## src/rtl/mips_cpu_harvard.sv

```systemverilog
// Single-cycle MIPS subset CPU (ADDIU, ADDU, LW, SW, JR) with separate instruction and data ports.
// One instruction retires per enabled clock; JR has one delay slot and a jump to address 0 halts the core.
//
// state  | meaning
// S_RUN  | fetching and retiring one instruction per enabled edge
// S_HALT | PC reached 0; all state frozen until reset
module mips_cpu_harvard (
  input  logic        clk,
  input  logic        reset,
  output logic        active,
  output logic [31:0] register_v0,
  input  logic        clk_enable,
  output logic [31:0] instr_address,
  input  logic [31:0] instr_readdata,
  output logic [31:0] data_address,
  output logic        data_write,
  output logic        data_read,
  output logic [31:0] data_writedata,
  input  logic [31:0] data_readdata
);

  localparam logic [31:0] RESET_PC    = 32'hBFC0_0000;
  localparam logic [5:0]  OP_SPECIAL  = 6'h00;
  localparam logic [5:0]  OP_ADDIU    = 6'h09;
  localparam logic [5:0]  OP_LW       = 6'h23;
  localparam logic [5:0]  OP_SW       = 6'h2B;
  localparam logic [5:0]  FUNCT_ADDU  = 6'h21;
  localparam logic [5:0]  FUNCT_JR    = 6'h08;

  typedef enum logic {
    S_RUN,
    S_HALT
  } state_t;

  state_t      state;
  logic [31:0] pc;
  logic [31:0] jr_target;
  logic        jr_pending;
  logic [31:0] gpr [32];

  logic [5:0]  op;
  logic [4:0]  rs;
  logic [4:0]  rt;
  logic [4:0]  rd;
  logic [5:0]  funct;
  logic [15:0] imm;
  logic        unused_shamt;

  assign op           = instr_readdata[31:26];
  assign rs           = instr_readdata[25:21];
  assign rt           = instr_readdata[20:16];
  assign rd           = instr_readdata[15:11];
  assign funct        = instr_readdata[5:0];
  assign imm          = instr_readdata[15:0];
  assign unused_shamt = ^instr_readdata[10:6];

  logic is_addiu;
  logic is_addu;
  logic is_lw;
  logic is_sw;
  logic is_jr;

  assign is_addiu = (op == OP_ADDIU);
  assign is_lw    = (op == OP_LW);
  assign is_sw    = (op == OP_SW);
  assign is_addu  = (op == OP_SPECIAL) && (funct == FUNCT_ADDU);
  assign is_jr    = (op == OP_SPECIAL) && (funct == FUNCT_JR);

  logic [31:0] rs_val;
  logic [31:0] rt_val;
  logic [31:0] imm_sext;
  logic [31:0] mem_addr;
  logic        running;

  assign rs_val   = (rs == 5'd0) ? 32'd0 : gpr[rs];
  assign rt_val   = (rt == 5'd0) ? 32'd0 : gpr[rt];
  assign imm_sext = {{16{imm[15]}}, imm};
  assign mem_addr = rs_val + imm_sext;
  assign running  = (state == S_RUN);

  assign active         = running;
  assign register_v0    = gpr[2];
  assign instr_address  = pc;
  assign data_address   = mem_addr;
  assign data_writedata = rt_val;
  assign data_read      = is_lw && running && !reset;
  // Store strobe also needs clk_enable, since memory commits it on the coming edge.
  assign data_write     = is_sw && running && !reset && clk_enable;

  logic        wb_en;
  logic [4:0]  wb_sel;
  logic [31:0] wb_data;

  always_comb begin
    wb_en   = 1'b0;
    wb_sel  = 5'd0;
    wb_data = 32'd0;
    if (is_addiu) begin
      wb_en   = 1'b1;
      wb_sel  = rt;
      wb_data = rs_val + imm_sext;
    end else if (is_addu) begin
      wb_en   = 1'b1;
      wb_sel  = rd;
      wb_data = rs_val + rt_val;
    end else if (is_lw) begin
      wb_en   = 1'b1;
      wb_sel  = rt;
      wb_data = data_readdata;
    end
  end

  // The delay-slot instruction runs at PC+4, then the saved JR target takes over.
  logic [31:0] pc_next;
  assign pc_next = jr_pending ? jr_target : (pc + 32'd4);

  always_ff @(posedge clk) begin
    if (reset) begin
      state      <= S_RUN;
      pc         <= RESET_PC;
      jr_pending <= 1'b0;
      jr_target  <= 32'd0;
      for (int i = 0; i < 32; i++) gpr[i] <= 32'd0;
    end else if (clk_enable) begin
      case (state)
        S_RUN: begin
          pc         <= pc_next;
          jr_pending <= is_jr;
          if (is_jr) jr_target <= rs_val;
          if (wb_en && (wb_sel != 5'd0)) gpr[wb_sel] <= wb_data;
          if (pc_next == 32'd0) state <= S_HALT;
        end
        default: state <= S_HALT;
      endcase
    end
  end

endmodule

```

## config.mk

```make
export PLATFORM = ihp-sg13g2
export DESIGN_NAME = mips_cpu_harvard
export DESIGN_NICKNAME = d
export VERILOG_FILES = /design/src/rtl/mips_cpu_harvard.sv
export SDC_FILE = /design/constraint.sdc
export NUM_CORES = 2
export LEC_CHECK = 0
export BUFFER_PORTS_ARGS = -buffer_cell sg13g2_buf_2
export CAP_MARGIN = 5
export CORE_MARGIN = 20
export CORE_UTILIZATION = 40
export DETAILED_ROUTE_END_ITERATION = 16
export GPL_TIMING_DRIVEN = 0
export SYNTH_ARGS = -nofsm -noshare
export SYNTH_HDL_FRONTEND = slang
export SYNTH_SLANG_ARGS = --single-unit
```

## constraint.sdc

```tcl
create_clock -name clk -period 6.6 [get_ports clk]
set_input_delay 0.66 -clock clk [delete_from_list [all_inputs] [get_ports clk]]
set_output_delay 0.66 -clock clk [all_outputs]
set_load 0.01 [all_outputs]
```

## ihp-sg13g2_excerpts/config.mk

```make
# Some lines of ihp-sg13g2/config.mk
# The design's config.mk overrides what is set with ?=.
export DONT_USE_CELLS += \
sg13g2_lgcp_1 \
sg13g2_sighold \
sg13g2_slgcp_1 \
sg13g2_dfrbp_2
export CORE_MARGIN ?= 17.5
export PLACE_DENSITY ?= 0.65
export MIN_ROUTING_LAYER    ?= Metal2
export MAX_ROUTING_LAYER    ?= Metal5
```

## ihp-sg13g2_excerpts/tech.lef

```lef
# Some lines of ihp-sg13g2/lef/sg13g2_tech.lef
LAYER Metal2
  TYPE ROUTING ;
  DIRECTION VERTICAL ;
  PITCH 0.48 ;
  WIDTH 0.20 ;
END Metal2
LAYER Metal3
  TYPE ROUTING ;
  DIRECTION HORIZONTAL ;
  PITCH 0.42 ;
  WIDTH 0.20 ;
END Metal3
LAYER Metal4
  TYPE ROUTING ;
  DIRECTION VERTICAL ;
  PITCH 0.48 ;
  WIDTH 0.20 ;
END Metal4
LAYER Metal5
  TYPE ROUTING ;
  DIRECTION HORIZONTAL ;
  PITCH 0.42 ;
  WIDTH 0.20 ;
END Metal5
# Some lines of ihp-sg13g2/lef/sg13g2_stdcell.lef
SITE CoreSite
  CLASS CORE ;
  SIZE 0.48 BY 3.78 ;
END CoreSite
```

## ihp-sg13g2_excerpts/setRC.tcl

```tcl
# Some lines of ihp-sg13g2/setRC.tcl
# Resistance in kohm and capacitance in pF, per um of wire. Final timing uses extracted values instead.
set_layer_rc -layer Metal2 -resistance 2.53519E-03 -capacitance 1.69121E-04
set_layer_rc -layer Metal3 -resistance 1.54329E-03 -capacitance 1.82832E-04
set_layer_rc -layer Metal4 -resistance 6.31424E-04 -capacitance 1.66454E-04
set_layer_rc -layer Metal5 -resistance 6.84051E-04 -capacitance 8.57431E-05
set_wire_rc -signal -resistance 2.07259E-03 -capacitance 1.73072E-04
set_wire_rc -clock -resistance 2.48603E-03 -capacitance 1.44812E-04
```

## ihp-sg13g2_excerpts/cells.lib

```liberty
/* Excerpt of the cell library that the flow read, with its values unchanged. It holds, for a
   selection of cell families, the type with the most total area after synthesis. It also covers
   part of the worst setup path after layout. Some of that path's arcs have their delay table, with
   only the index points near the path's slews and loads. Where several tables fit an arc's edges,
   the slowest sets its delay; tables that set no delay on this path are left out. Everything else
   is left out. */
/* ihp-sg13g2/lib/sg13g2_stdcell_typ_1p20V_25C.lib */
library (sg13g2_stdcell_typ_1p20V_25C) {
  delay_model : table_lookup;
  capacitive_load_unit (1,pf);
  leakage_power_unit : "1pW";
  time_unit : "1ns";
  voltage_unit : "1V";
  nom_temperature : 25;
  nom_voltage : 1.2;
  operating_conditions (sg13g2_stdcell_typ_1p20V_25C) {
    process : 1;
    temperature : 25;
    voltage : 1.2;
  }
  lu_table_template (TIMING_DELAY_7x7ds1) {
    variable_1 : input_net_transition;
    variable_2 : total_output_net_capacitance;
  }
  cell (sg13g2_a22oi_1) {
    area : 10.8486;
    pin (Y) {
      direction : "output";
      function : "!((A1*A2)+(B1*B2))";
      max_capacitance : 0.3;
      timing () {
        related_pin : "B1";
        timing_sense : negative_unate;
        timing_type : combinational;
        when : "(A1 * !A2)";
        cell_fall (TIMING_DELAY_7x7ds1) {
          index_1 ("0.0186, 0.0966");
          index_2 ("0.001, 0.0234");
          values ( \
            "0.0392895, 0.132523", \
            "0.0650739, 0.169775" \
          );
        }
      }
    }
    pin (A1) {
      direction : "input";
      capacitance : 0.00310361;
    }
    pin (A2) {
      direction : "input";
      capacitance : 0.00309569;
    }
    pin (B1) {
      direction : "input";
      capacitance : 0.00303787;
    }
    pin (B2) {
      direction : "input";
      capacitance : 0.00301539;
    }
  }
  cell (sg13g2_buf_1) {
    area : 7.2576;
    cell_leakage_power : 110.317;
    pin (X) {
      direction : "output";
      function : "A";
      max_capacitance : 0.3;
      timing () {
        related_pin : "A";
        timing_sense : positive_unate;
        timing_type : combinational;
        cell_rise (TIMING_DELAY_7x7ds1) {
          index_1 ("0.0186, 0.0966, 0.174");
          index_2 ("0.039, 0.0648, 0.108, 0.18");
          values ( \
            "0.158891, 0.230819, 0.350969, 0.551218", \
            "0.192875, 0.26469, 0.385024, 0.585176", \
            "0.214343, 0.286279, 0.406452, 0.606907" \
          );
        }
        cell_fall (TIMING_DELAY_7x7ds1) {
          index_1 ("0.0186, 0.0966, 0.174, 0.3294, 0.6408, 1.263");
          index_2 ("0.001, 0.0234, 0.039, 0.0648, 0.108, 0.18, 0.3");
          values ( \
            "0.0526983, 0.107891, 0.142774, 0.200168, 0.296146, 0.455843, 0.722237", \
            "0.0854813, 0.142136, 0.177085, 0.234525, 0.330515, 0.491617, 0.756459", \
            "0.105421, 0.163464, 0.198522, 0.256115, 0.352066, 0.511884, 0.778005", \
            "0.132725, 0.194589, 0.229552, 0.287209, 0.383192, 0.54323, 0.809102", \
            "0.16867, 0.237272, 0.27227, 0.32979, 0.425438, 0.585066, 0.851331", \
            "0.212305, 0.292907, 0.329177, 0.387075, 0.482603, 0.641712, 0.908017" \
          );
        }
      }
    }
    pin (A) {
      direction : "input";
      capacitance : 0.00226339;
    }
  }
  cell (sg13g2_buf_8) {
    area : 23.5872;
    pin (X) {
      direction : "output";
      function : "A";
      max_capacitance : 2.4;
      timing () {
        related_pin : "A";
        timing_sense : positive_unate;
        timing_type : combinational;
        cell_rise (TIMING_DELAY_7x7ds1) {
          index_1 ("0.0186, 0.0966, 0.174, 0.3294, 0.6408, 1.263");
          index_2 ("0.001, 0.1872, 0.312");
          values ( \
            "0.0558704, 0.128711, 0.172578", \
            "0.0936785, 0.167695, 0.211413", \
            "0.118276, 0.194256, 0.23788", \
            "0.153844, 0.234287, 0.277558", \
            "0.202884, 0.292883, 0.335451", \
            "0.269509, 0.377137, 0.419155" \
          );
        }
      }
    }
    pin (A) {
      direction : "input";
      capacitance : 0.00856578;
    }
  }
  cell (sg13g2_dfrbpq_1) {
    area : 48.9888;
    cell_leakage_power : 510.516;
    pin (Q) {
      direction : "output";
      function : "IQ";
      max_capacitance : 0.3;
    }
    pin (CLK) {
      direction : "input";
      capacitance : 0.00276968;
    }
    pin (D) {
      direction : "input";
      capacitance : 0.00141962;
    }
    pin (RESET_B) {
      direction : "input";
      capacitance : 0.00508666;
    }
    ff (IQ,IQN) {
      clear : "RESET_B'";
      clocked_on : "CLK";
      next_state : "D";
    }
  }
  cell (sg13g2_mux4_1) {
    area : 38.1024;
    cell_leakage_power : 464.975;
    pin (X) {
      direction : "output";
      function : "(A0*(!S0*!S1))+(A1*(S0*!S1))+(A2*(!S0*S1))+(A3*(S0*S1))";
      max_capacitance : 0.3;
    }
    pin (A0) {
      direction : "input";
      capacitance : 0.0027824;
    }
    pin (A1) {
      direction : "input";
      capacitance : 0.00275974;
    }
    pin (A2) {
      direction : "input";
      capacitance : 0.00278105;
    }
    pin (A3) {
      direction : "input";
      capacitance : 0.00284281;
    }
    pin (S0) {
      direction : "input";
      capacitance : 0.00824878;
    }
    pin (S1) {
      direction : "input";
      capacitance : 0.00501805;
    }
  }
  cell (sg13g2_nand3_1) {
    area : 9.072;
    cell_leakage_power : 87.1848;
    pin (Y) {
      direction : "output";
      function : "!(A*B*C)";
      max_capacitance : 0.3;
      timing () {
        related_pin : "C";
        timing_sense : negative_unate;
        timing_type : combinational;
        cell_rise (TIMING_DELAY_7x7ds1) {
          index_1 ("0.174, 0.3294, 0.6408, 1.263");
          index_2 ("0.001, 0.0234, 0.039");
          values ( \
            "0.0792797, 0.175198, 0.224006", \
            "0.102656, 0.231595, 0.291776", \
            "0.132787, 0.314283, 0.394878", \
            "0.167397, 0.421963, 0.536974" \
          );
        }
      }
    }
    pin (A) {
      direction : "input";
      capacitance : 0.00287977;
    }
    pin (B) {
      direction : "input";
      capacitance : 0.00300949;
    }
    pin (C) {
      direction : "input";
      capacitance : 0.00297917;
    }
  }
  cell (sg13g2_o21ai_1) {
    area : 9.072;
    cell_leakage_power : 126.64;
    pin (Y) {
      direction : "output";
      function : "!((A1+A2)*B1)";
      max_capacitance : 0.3;
      timing () {
        related_pin : "B1";
        timing_sense : negative_unate;
        timing_type : combinational;
        when : "(!A1 * A2)";
        cell_fall (TIMING_DELAY_7x7ds1) {
          index_1 ("0.0966, 0.174, 0.3294");
          index_2 ("0.001, 0.0234, 0.039");
          values ( \
            "0.0513187, 0.164905, 0.230136", \
            "0.0623565, 0.198658, 0.268314", \
            "0.0764785, 0.250706, 0.332275" \
          );
        }
      }
    }
    pin (A1) {
      direction : "input";
      capacitance : 0.00337155;
    }
    pin (A2) {
      direction : "input";
      capacitance : 0.0033406;
    }
    pin (B1) {
      direction : "input";
      capacitance : 0.00320963;
    }
  }
}
```

### Word-level counts from Yosys, hierarchy flattened

Memory sizes are Yosys's and may differ from the RTL's.
Index checks and enable logic that the tools add are counted.

* register bits: 66
* bits in writable memories: 1024
* output and inout bits: 131
* logic and storage cells: 55
* memories: 1

* $add $sub $neg: 3
* eq/ne operators: 5
* muxes and demuxes: 24
* bitwise logic cells: 1
* reductions and logical operators: 17

Memories
* gpr: words 32, bits a word 32, read ports 3, clocked after Yosys merged registers in 0, write ports 32, RTL line 39 `logic [31:0] gpr [32];`

Operators with widths (number)
* 32-bit two-way mux: 7
* 32-bit adder: 2
* 32-bit by 3-bit adder with 32-bit output, second input constant: 1
* 32-bit logical NOT: 1
* 32-bit OR reduction: 1
* 5-bit two-way mux: 4
* 6-bit == test, second input constant: 3
* 1-bit two-way mux: 13
* 6-bit by 4-bit == test with 1-bit output, second input constant: 2
* 5-bit logical NOT: 2
* 1-bit logical AND: 8
* 6-bit logical NOT: 1
* 5-bit nonzero test: 1
* 3-bit AND reduction: 1
* 2-bit AND reduction: 1
* 1-bit logical NOT: 1
* 1-bit inverter: 1

### Logic depth before layout (Yosys ltp)

* word-level depth: 13
* mapped depth: 27
* gate-level depth less buffers: 16

### Least setup slack after synthesis

OpenSTA, ideal clock, no wires.

* kind: input port to flip-flop
* from: in instr_readdata[23]
* to: mem gpr[4][31]
* arrival: 3320 ps
* data required time: 6472 ps
* slack: 3152 ps
* cell stages on the path: 24
* buffers on the path: 11
* path through: buf_8 > buf_16 > buf_16 > buf_16 > buf_8 > buf_8 > buf_4 > buf_4 > mux4_1 > mux4_1 > mux2_1 > buf_4 > nor2_1 > and2_1 > nand3_1 > a221oi_1 > nand3b_1 > nand3_1 > and3_2 > buf_2 > and2_1 > mux2_1 > buf_2 > o21ai_1

RTL lines
* from (decl): RTL line 14 `input logic [31:0] instr_readdata,`
* to (decl): RTL line 39

### Use of the excerpt's cells after synthesis

Instances and area
* dfrbpq_1: number 1058, area of all instances 51830.2 µm²
* mux4_1: number 409, area of all instances 15583.9 µm²
* o21ai_1: number 1173, area of all instances 10641.5 µm²
* nand3_1: number 1035, area of all instances 9389.5 µm²
* buf_1: number 524, area of all instances 3803.0 µm²
* buf_8: number 109, area of all instances 2571.0 µm²
* a22oi_1: number 118, area of all instances 1280.1 µm²
* other types (36): number 2117, area of all instances 24035.4 µm²
* all cells: number 6543, area of all instances 119134.5 µm²

### Worst setup path after layout, arc by arc

Loads are pin plus wire capacitance. Wire resistance can move a delay away from a plain table lookup.

* kind: input port to flip-flop
* arrival at the input port: 0.6600 ns

Arc by arc
* buf_8: pins A -> X, transitions rise -> rise, wire delay to the input 0.0006 ns, input transition 0.0012 ns, fanout 3, load capacitance 0.0141 pF, arc delay 0.0525 ns
* buf_1: pins A -> X, transitions rise -> rise, wire delay to the input 0.0002 ns, input transition 0.0196 ns, fanout 8, load capacitance 0.0525 pF, arc delay 0.1962 ns
* buf_8: pins A -> X, transitions rise -> rise, wire delay to the input 0.0009 ns, input transition 0.2184 ns, fanout 3, load capacitance 0.0293 pF, arc delay 0.1400 ns
* buf_2: pins A -> X, transitions rise -> rise, wire delay to the input 0.0003 ns, input transition 0.0364 ns, fanout 8, load capacitance 0.1497 pF, arc delay 0.2756 ns
* buf_2: pins A -> X, transitions rise -> rise, wire delay to the input 0.0029 ns, input transition 0.3079 ns, fanout 3, load capacitance 0.0409 pF, arc delay 0.2139 ns
* buf_2: pins A -> X, transitions rise -> rise, wire delay to the input 0.0008 ns, input transition 0.0975 ns, fanout 8, load capacitance 0.1238 pF, arc delay 0.2702 ns
* buf_8: pins A -> X, transitions rise -> rise, wire delay to the input 0.0013 ns, input transition 0.2566 ns, fanout 3, load capacitance 0.0692 pF, arc delay 0.1647 ns
* buf_2: pins A -> X, transitions rise -> rise, wire delay to the input 0.0004 ns, input transition 0.0544 ns, fanout 8, load capacitance 0.1684 pF, arc delay 0.3045 ns
* buf_8: pins A -> X, transitions rise -> rise, wire delay to the input 0.0177 ns, input transition 0.3488 ns, fanout 3, load capacitance 0.0343 pF, arc delay 0.1712 ns
* buf_2: pins A -> X, transitions rise -> rise, wire delay to the input 0.0002 ns, input transition 0.0440 ns, fanout 8, load capacitance 0.1638 pF, arc delay 0.2973 ns
* buf_4: pins A -> X, transitions rise -> rise, wire delay to the input 0.0014 ns, input transition 0.3360 ns, fanout 3, load capacitance 0.0445 pF, arc delay 0.2264 ns
* buf_1: pins A -> X, transitions rise -> rise, wire delay to the input 0.0004 ns, input transition 0.0697 ns, fanout 8, load capacitance 0.0749 pF, arc delay 0.2785 ns
* (+7 left out)
* o21ai_1: pins A2 -> Y, transitions fall -> rise, wire delay to the input 0.0000 ns, input transition 0.0780 ns, fanout 1, load capacitance 0.0040 pF, arc delay 0.1030 ns
* a22oi_1: pins B1 -> Y, transitions rise -> fall, wire delay to the input 0.0000 ns, input transition 0.0891 ns, fanout 1, load capacitance 0.0030 pF, arc delay 0.0717 ns
* buf_1: pins A -> X, transitions fall -> fall, wire delay to the input 0.0000 ns, input transition 0.0868 ns, fanout 2, load capacitance 0.0115 pF, arc delay 0.1078 ns
* buf_1: pins A -> X, transitions fall -> fall, wire delay to the input 0.0001 ns, input transition 0.0455 ns, fanout 3, load capacitance 0.0298 pF, arc delay 0.1336 ns
* buf_1: pins A -> X, transitions fall -> fall, wire delay to the input 0.0004 ns, input transition 0.0983 ns, fanout 8, load capacitance 0.0542 pF, arc delay 0.2105 ns
* nand2b_1: pins A_N -> Y, transitions fall -> fall, wire delay to the input 0.0014 ns, input transition 0.1721 ns, fanout 1, load capacitance 0.0045 pF, arc delay 0.1297 ns
* buf_4: pins A -> X, transitions fall -> fall, wire delay to the input 0.0000 ns, input transition 0.0505 ns, fanout 2, load capacitance 0.0274 pF, arc delay 0.0959 ns
* buf_1: pins A -> X, transitions fall -> fall, wire delay to the input 0.0001 ns, input transition 0.0353 ns, fanout 8, load capacitance 0.1178 pF, arc delay 0.3162 ns
* buf_1: pins A -> X, transitions fall -> fall, wire delay to the input 0.0068 ns, input transition 0.3673 ns, fanout 3, load capacitance 0.0488 pF, arc delay 0.2562 ns
* buf_1: pins A -> X, transitions fall -> fall, wire delay to the input 0.0005 ns, input transition 0.1578 ns, fanout 8, load capacitance 0.1216 pF, arc delay 0.3754 ns
* nand3_1: pins C -> Y, transitions fall -> rise, wire delay to the input 0.0039 ns, input transition 0.3776 ns, fanout 1, load capacitance 0.0067 pF, arc delay 0.1422 ns
* o21ai_1: pins B1 -> Y, transitions rise -> fall, wire delay to the input 0.0001 ns, input transition 0.1077 ns, fanout 1, load capacitance 0.0026 pF, arc delay 0.0614 ns

* arrival: 6.9905 ns
* data required time: 6.8996 ns
* slack: -0.0909 ns

==> metrics.txt <==
Rows=143; Tightest Pin Transition=1.068 ns; Initial DRT Pass Iterations=6; synthesized area=119,100 µm²; Critical Path AT=6.99 ns; vias in the first global route=61,832; n_taps=0; kind of critical path=input pin to flip-flop; post-detail-place hpwl=424.5 mm; clk_skew=0.02079 ns; syn_area_per_cell=18.21 µm²; post-synthesis xor/xnor area fraction=1.365%; Post-Synthesis Cells=6,543; vias=69,204; simple-gate share of the synthesized area=15.39%; Final WS setup=-0.09088 ns; post-route cell area=142,000 µm²; GRT Util Overall=18.69%; largest family of logic cells by synthesized area=multiplexers; clock sink total=1,058; CTS Buf Count=182; root buf cell=buf_16; CTS tree=built; CTS clk-pin slew, worst paths=0.03 ns; Final Max Slew Viols=0; Die Span Y=585.8 µm; CP peak stage delay=0.38 ns; Clock Power Share=38.6%; CP required=6.90 ns; port buffer count=176; Crit. End Element=flip-flop; DIE AREA=343,100 µm²; area leader, netlist=dfrbpq_1; Post-Route WL=517.6 mm; final antenna-violating net count=0; effective utilization at floorplan=40.42%; final non-filler cell total=8,646; Leak Pwr=10,430 nW; endpoints failing setup=39; initial antenna violation count=8; layout cell share with drive strength beyond 1=9.890%; Placed Area=133,300 µm²; P_int=0.01341 W; sequential area share after synthesis=43.51%; Compound-Gate Fraction of Synth Area=13.38%; failing checks=max-fanout violations, negative setup slack; Critical-path top delay cell=buf_1; mux contribution to synthesized area=17.07%; Nets=8,698; DRC violations left=0; Max-Cap Viols=0; largest net degree at the start of global routing=17; top cells by count, synth=1,173 x o21ai_1, 1,058 x dfrbpq_1, 1,035 x nand3_1; Top Ports=198; placer congestion estimate=0.6283; Final Hold Fails=0; status=finished, violations left; Startpoint Class=input pin; period utilization=101.4%; setup bufs post-CTS=0; Longest Clk Path Bufs=4; core area=294,700 µm²; Slew headroom=57.40%; FMAX=149.5 MHz; Clock Latency Late Sink=0.45 ns; switching portion of total power=19.02%; Gate power share=9.0%; most frequent cell after synthesis=o21ai_1; placed cells=8,447; gr ovfl total=0; most frequent cell on the critical path=buf_1; fin crit period=6.691 ns; synth top area cells=dfrbpq_1 44%, mux4_1 13%, o21ai_1 8.9%, nand3_1 7.9%, mux2_1 4.0%; RSZ-0062 raised after global routing=false; maximum vdd drop=0.004109 V; worst hold path class=flip-flop to flip-flop; switching power=0.003151 W; Yosys Warn Count=1; Starting DRT DRC Count=9,534; drt via density=8.004; max-fanout violation count=2; first-pass GRT wire length=668.6 mm; pwr dens=116.7 nW/µm²; Sequential Power Share=52.4%; Synth top area share=43.51%; post-synthesis register bit count=1,058; predominant post-synthesis flop cell=dfrbpq_1; CP Max Fanout=8; Area Overhead vs Synth=19.16%; Synth cell types=43; CTS HTree Levels=5; Wirelength per Cell=59.87 µm; die width=585.8 µm
## worst max-delay path: cells and delay by family
kind	cells	cell delay [ns]
AND/OR/NAND/NOR	2	0.27
buffers and inverters	25	5.70
AO/OA/AOI/OAI	4	0.31
## through the flow
stage               setup TNS (ns)  total power, W  setup slack (ns)  hold slack [ns]  util [%]
finish                      -1.505         0.01657          -0.09088           0.2994     48.17
global route                     0         0.01668          0.005525           0.3117     48.17
CTS                              0         0.01637         0.0007163           0.2990     48.13
detailed placement        -1209.98         0.01018            -1.900           0.2923     45.22
global placement                 0         0.01005             1.571           0.2849     43.57
floorplan                        0        0.009586             3.152           0.2725         -
## per-layer routing
layer   GRT usage (%)  vias to the layer above  wire length (µm)
Metal1              -                    28353                 -
Metal2          38.03                    32713            187900
Metal3          29.36                     6931            218500
Metal4          6.375                     1207             88200
Metal5          2.143                        -             22990
## power by group through the flow
stage / Sequential (W) / Combinational [W] / Clock (W)
finish: 0.00868 / 0.00150 / 0.00639
global route: 0.00868 / 0.00151 / 0.00649
CTS: 0.00868 / 0.00142 / 0.00626
detailed placement: 0.00875 / 0.00142 / 0
global placement: 0.00875 / 0.00129 / 0
floorplan: 0.00875 / 0.000833 / 0
## path summary, 6_finish.rpt
kind / startpoint / endpoint / slack [ns] / depth (start not counted)
max: instr_readdata[17] / gpr[11][22] / -0.09 / 31
min: gpr[19][7] / gpr[19][7] / 0.30 / 2
max reg2reg: gpr[27][0] / gpr[24][27] / 2.09 / 21
min reg2reg: gpr[19][7] / gpr[19][7] / 0.30 / 2
## sequential cells by signal (all words and copies together) (netlist names)
register       count
gpr              992
instr_address     32
jr_target         32
jr_pending         1
state              1
## final cells by class
class | instances | area [µm²]
fill | 16701 | 152800
buffer | 921 | 10600
sequential | 1058 | 51830
clock buffer | 188 | 8528
inverter | 81 | 459.0
tie | 1058 | 7679
timing repair buffer | 847 | 6574
multi-input combinational | 4482 | 56240
antenna | 11 | 59.88
## timing repair
| item | 4_1_cts | 5_1_grt |
|---|---|---|
| hold buffers | 0 | 0 |
| setup endpoints to repair | 1006 | 64 |
| gates resized for setup | 39 | 16 |
| hold endpoints to repair | 0 | 0 |
| pin swaps | 2 | 1 |
## layout by cell type (no fill, tap or decap), types with 4 or more instances in the layout
| cell | instances |
|---|---|
| and3_1 | 53 |
| xnor2_1 | 84 |
| nand3b_1 | 19 |
| inv_1 | 75 |
| dfrbpq_1 | 1058 |
| nor2_2 | 8 |
| nand2_2 | 5 |
| a21oi_1 | 194 |
| buf_16 | 213 |
| buf_4 | 132 |
| or3_1 | 13 |
| nand3_1 | 1035 |
| nor4_1 | 24 |
| mux4_1 | 409 |
| and4_1 | 17 |
| buf_1 | 1142 |
| nor3_2 | 7 |
| or4_1 | 7 |
| buf_8 | 109 |
| or2_1 | 41 |
| a21oi_2 | 6 |
| inv_2 | 4 |
| nor2_1 | 279 |
| o21ai_1 | 1173 |
| nor3_1 | 56 |
| antennanp | 11 |
| tiehi | 1058 |
| nor2b_1 | 47 |
| and2_1 | 96 |
| nand2b_1 | 83 |
| buf_2 | 360 |
| mux2_1 | 262 |
| a221oi_1 | 109 |
| a21o_1 | 45 |
| nand2_1 | 233 |
| xor2_1 | 28 |
| nand4_1 | 23 |
| a22oi_1 | 118 |
## kinds of logic (layout without fill, tap and decap cells)
| family | Yosys count | in the layout |
|---|---|---|
| compound gates | 1646 | 1646 |
| mux | 671 | 671 |
| simple gates | 2053 | 2053 |
| flops | 1058 | 1058 |
| buf+inv | 1002 | 2037 |
| xor+xnor | 112 | 112 |
| other cells | 1 | 1069 |
Note: power is estimated with default switching activity, not from simulation.
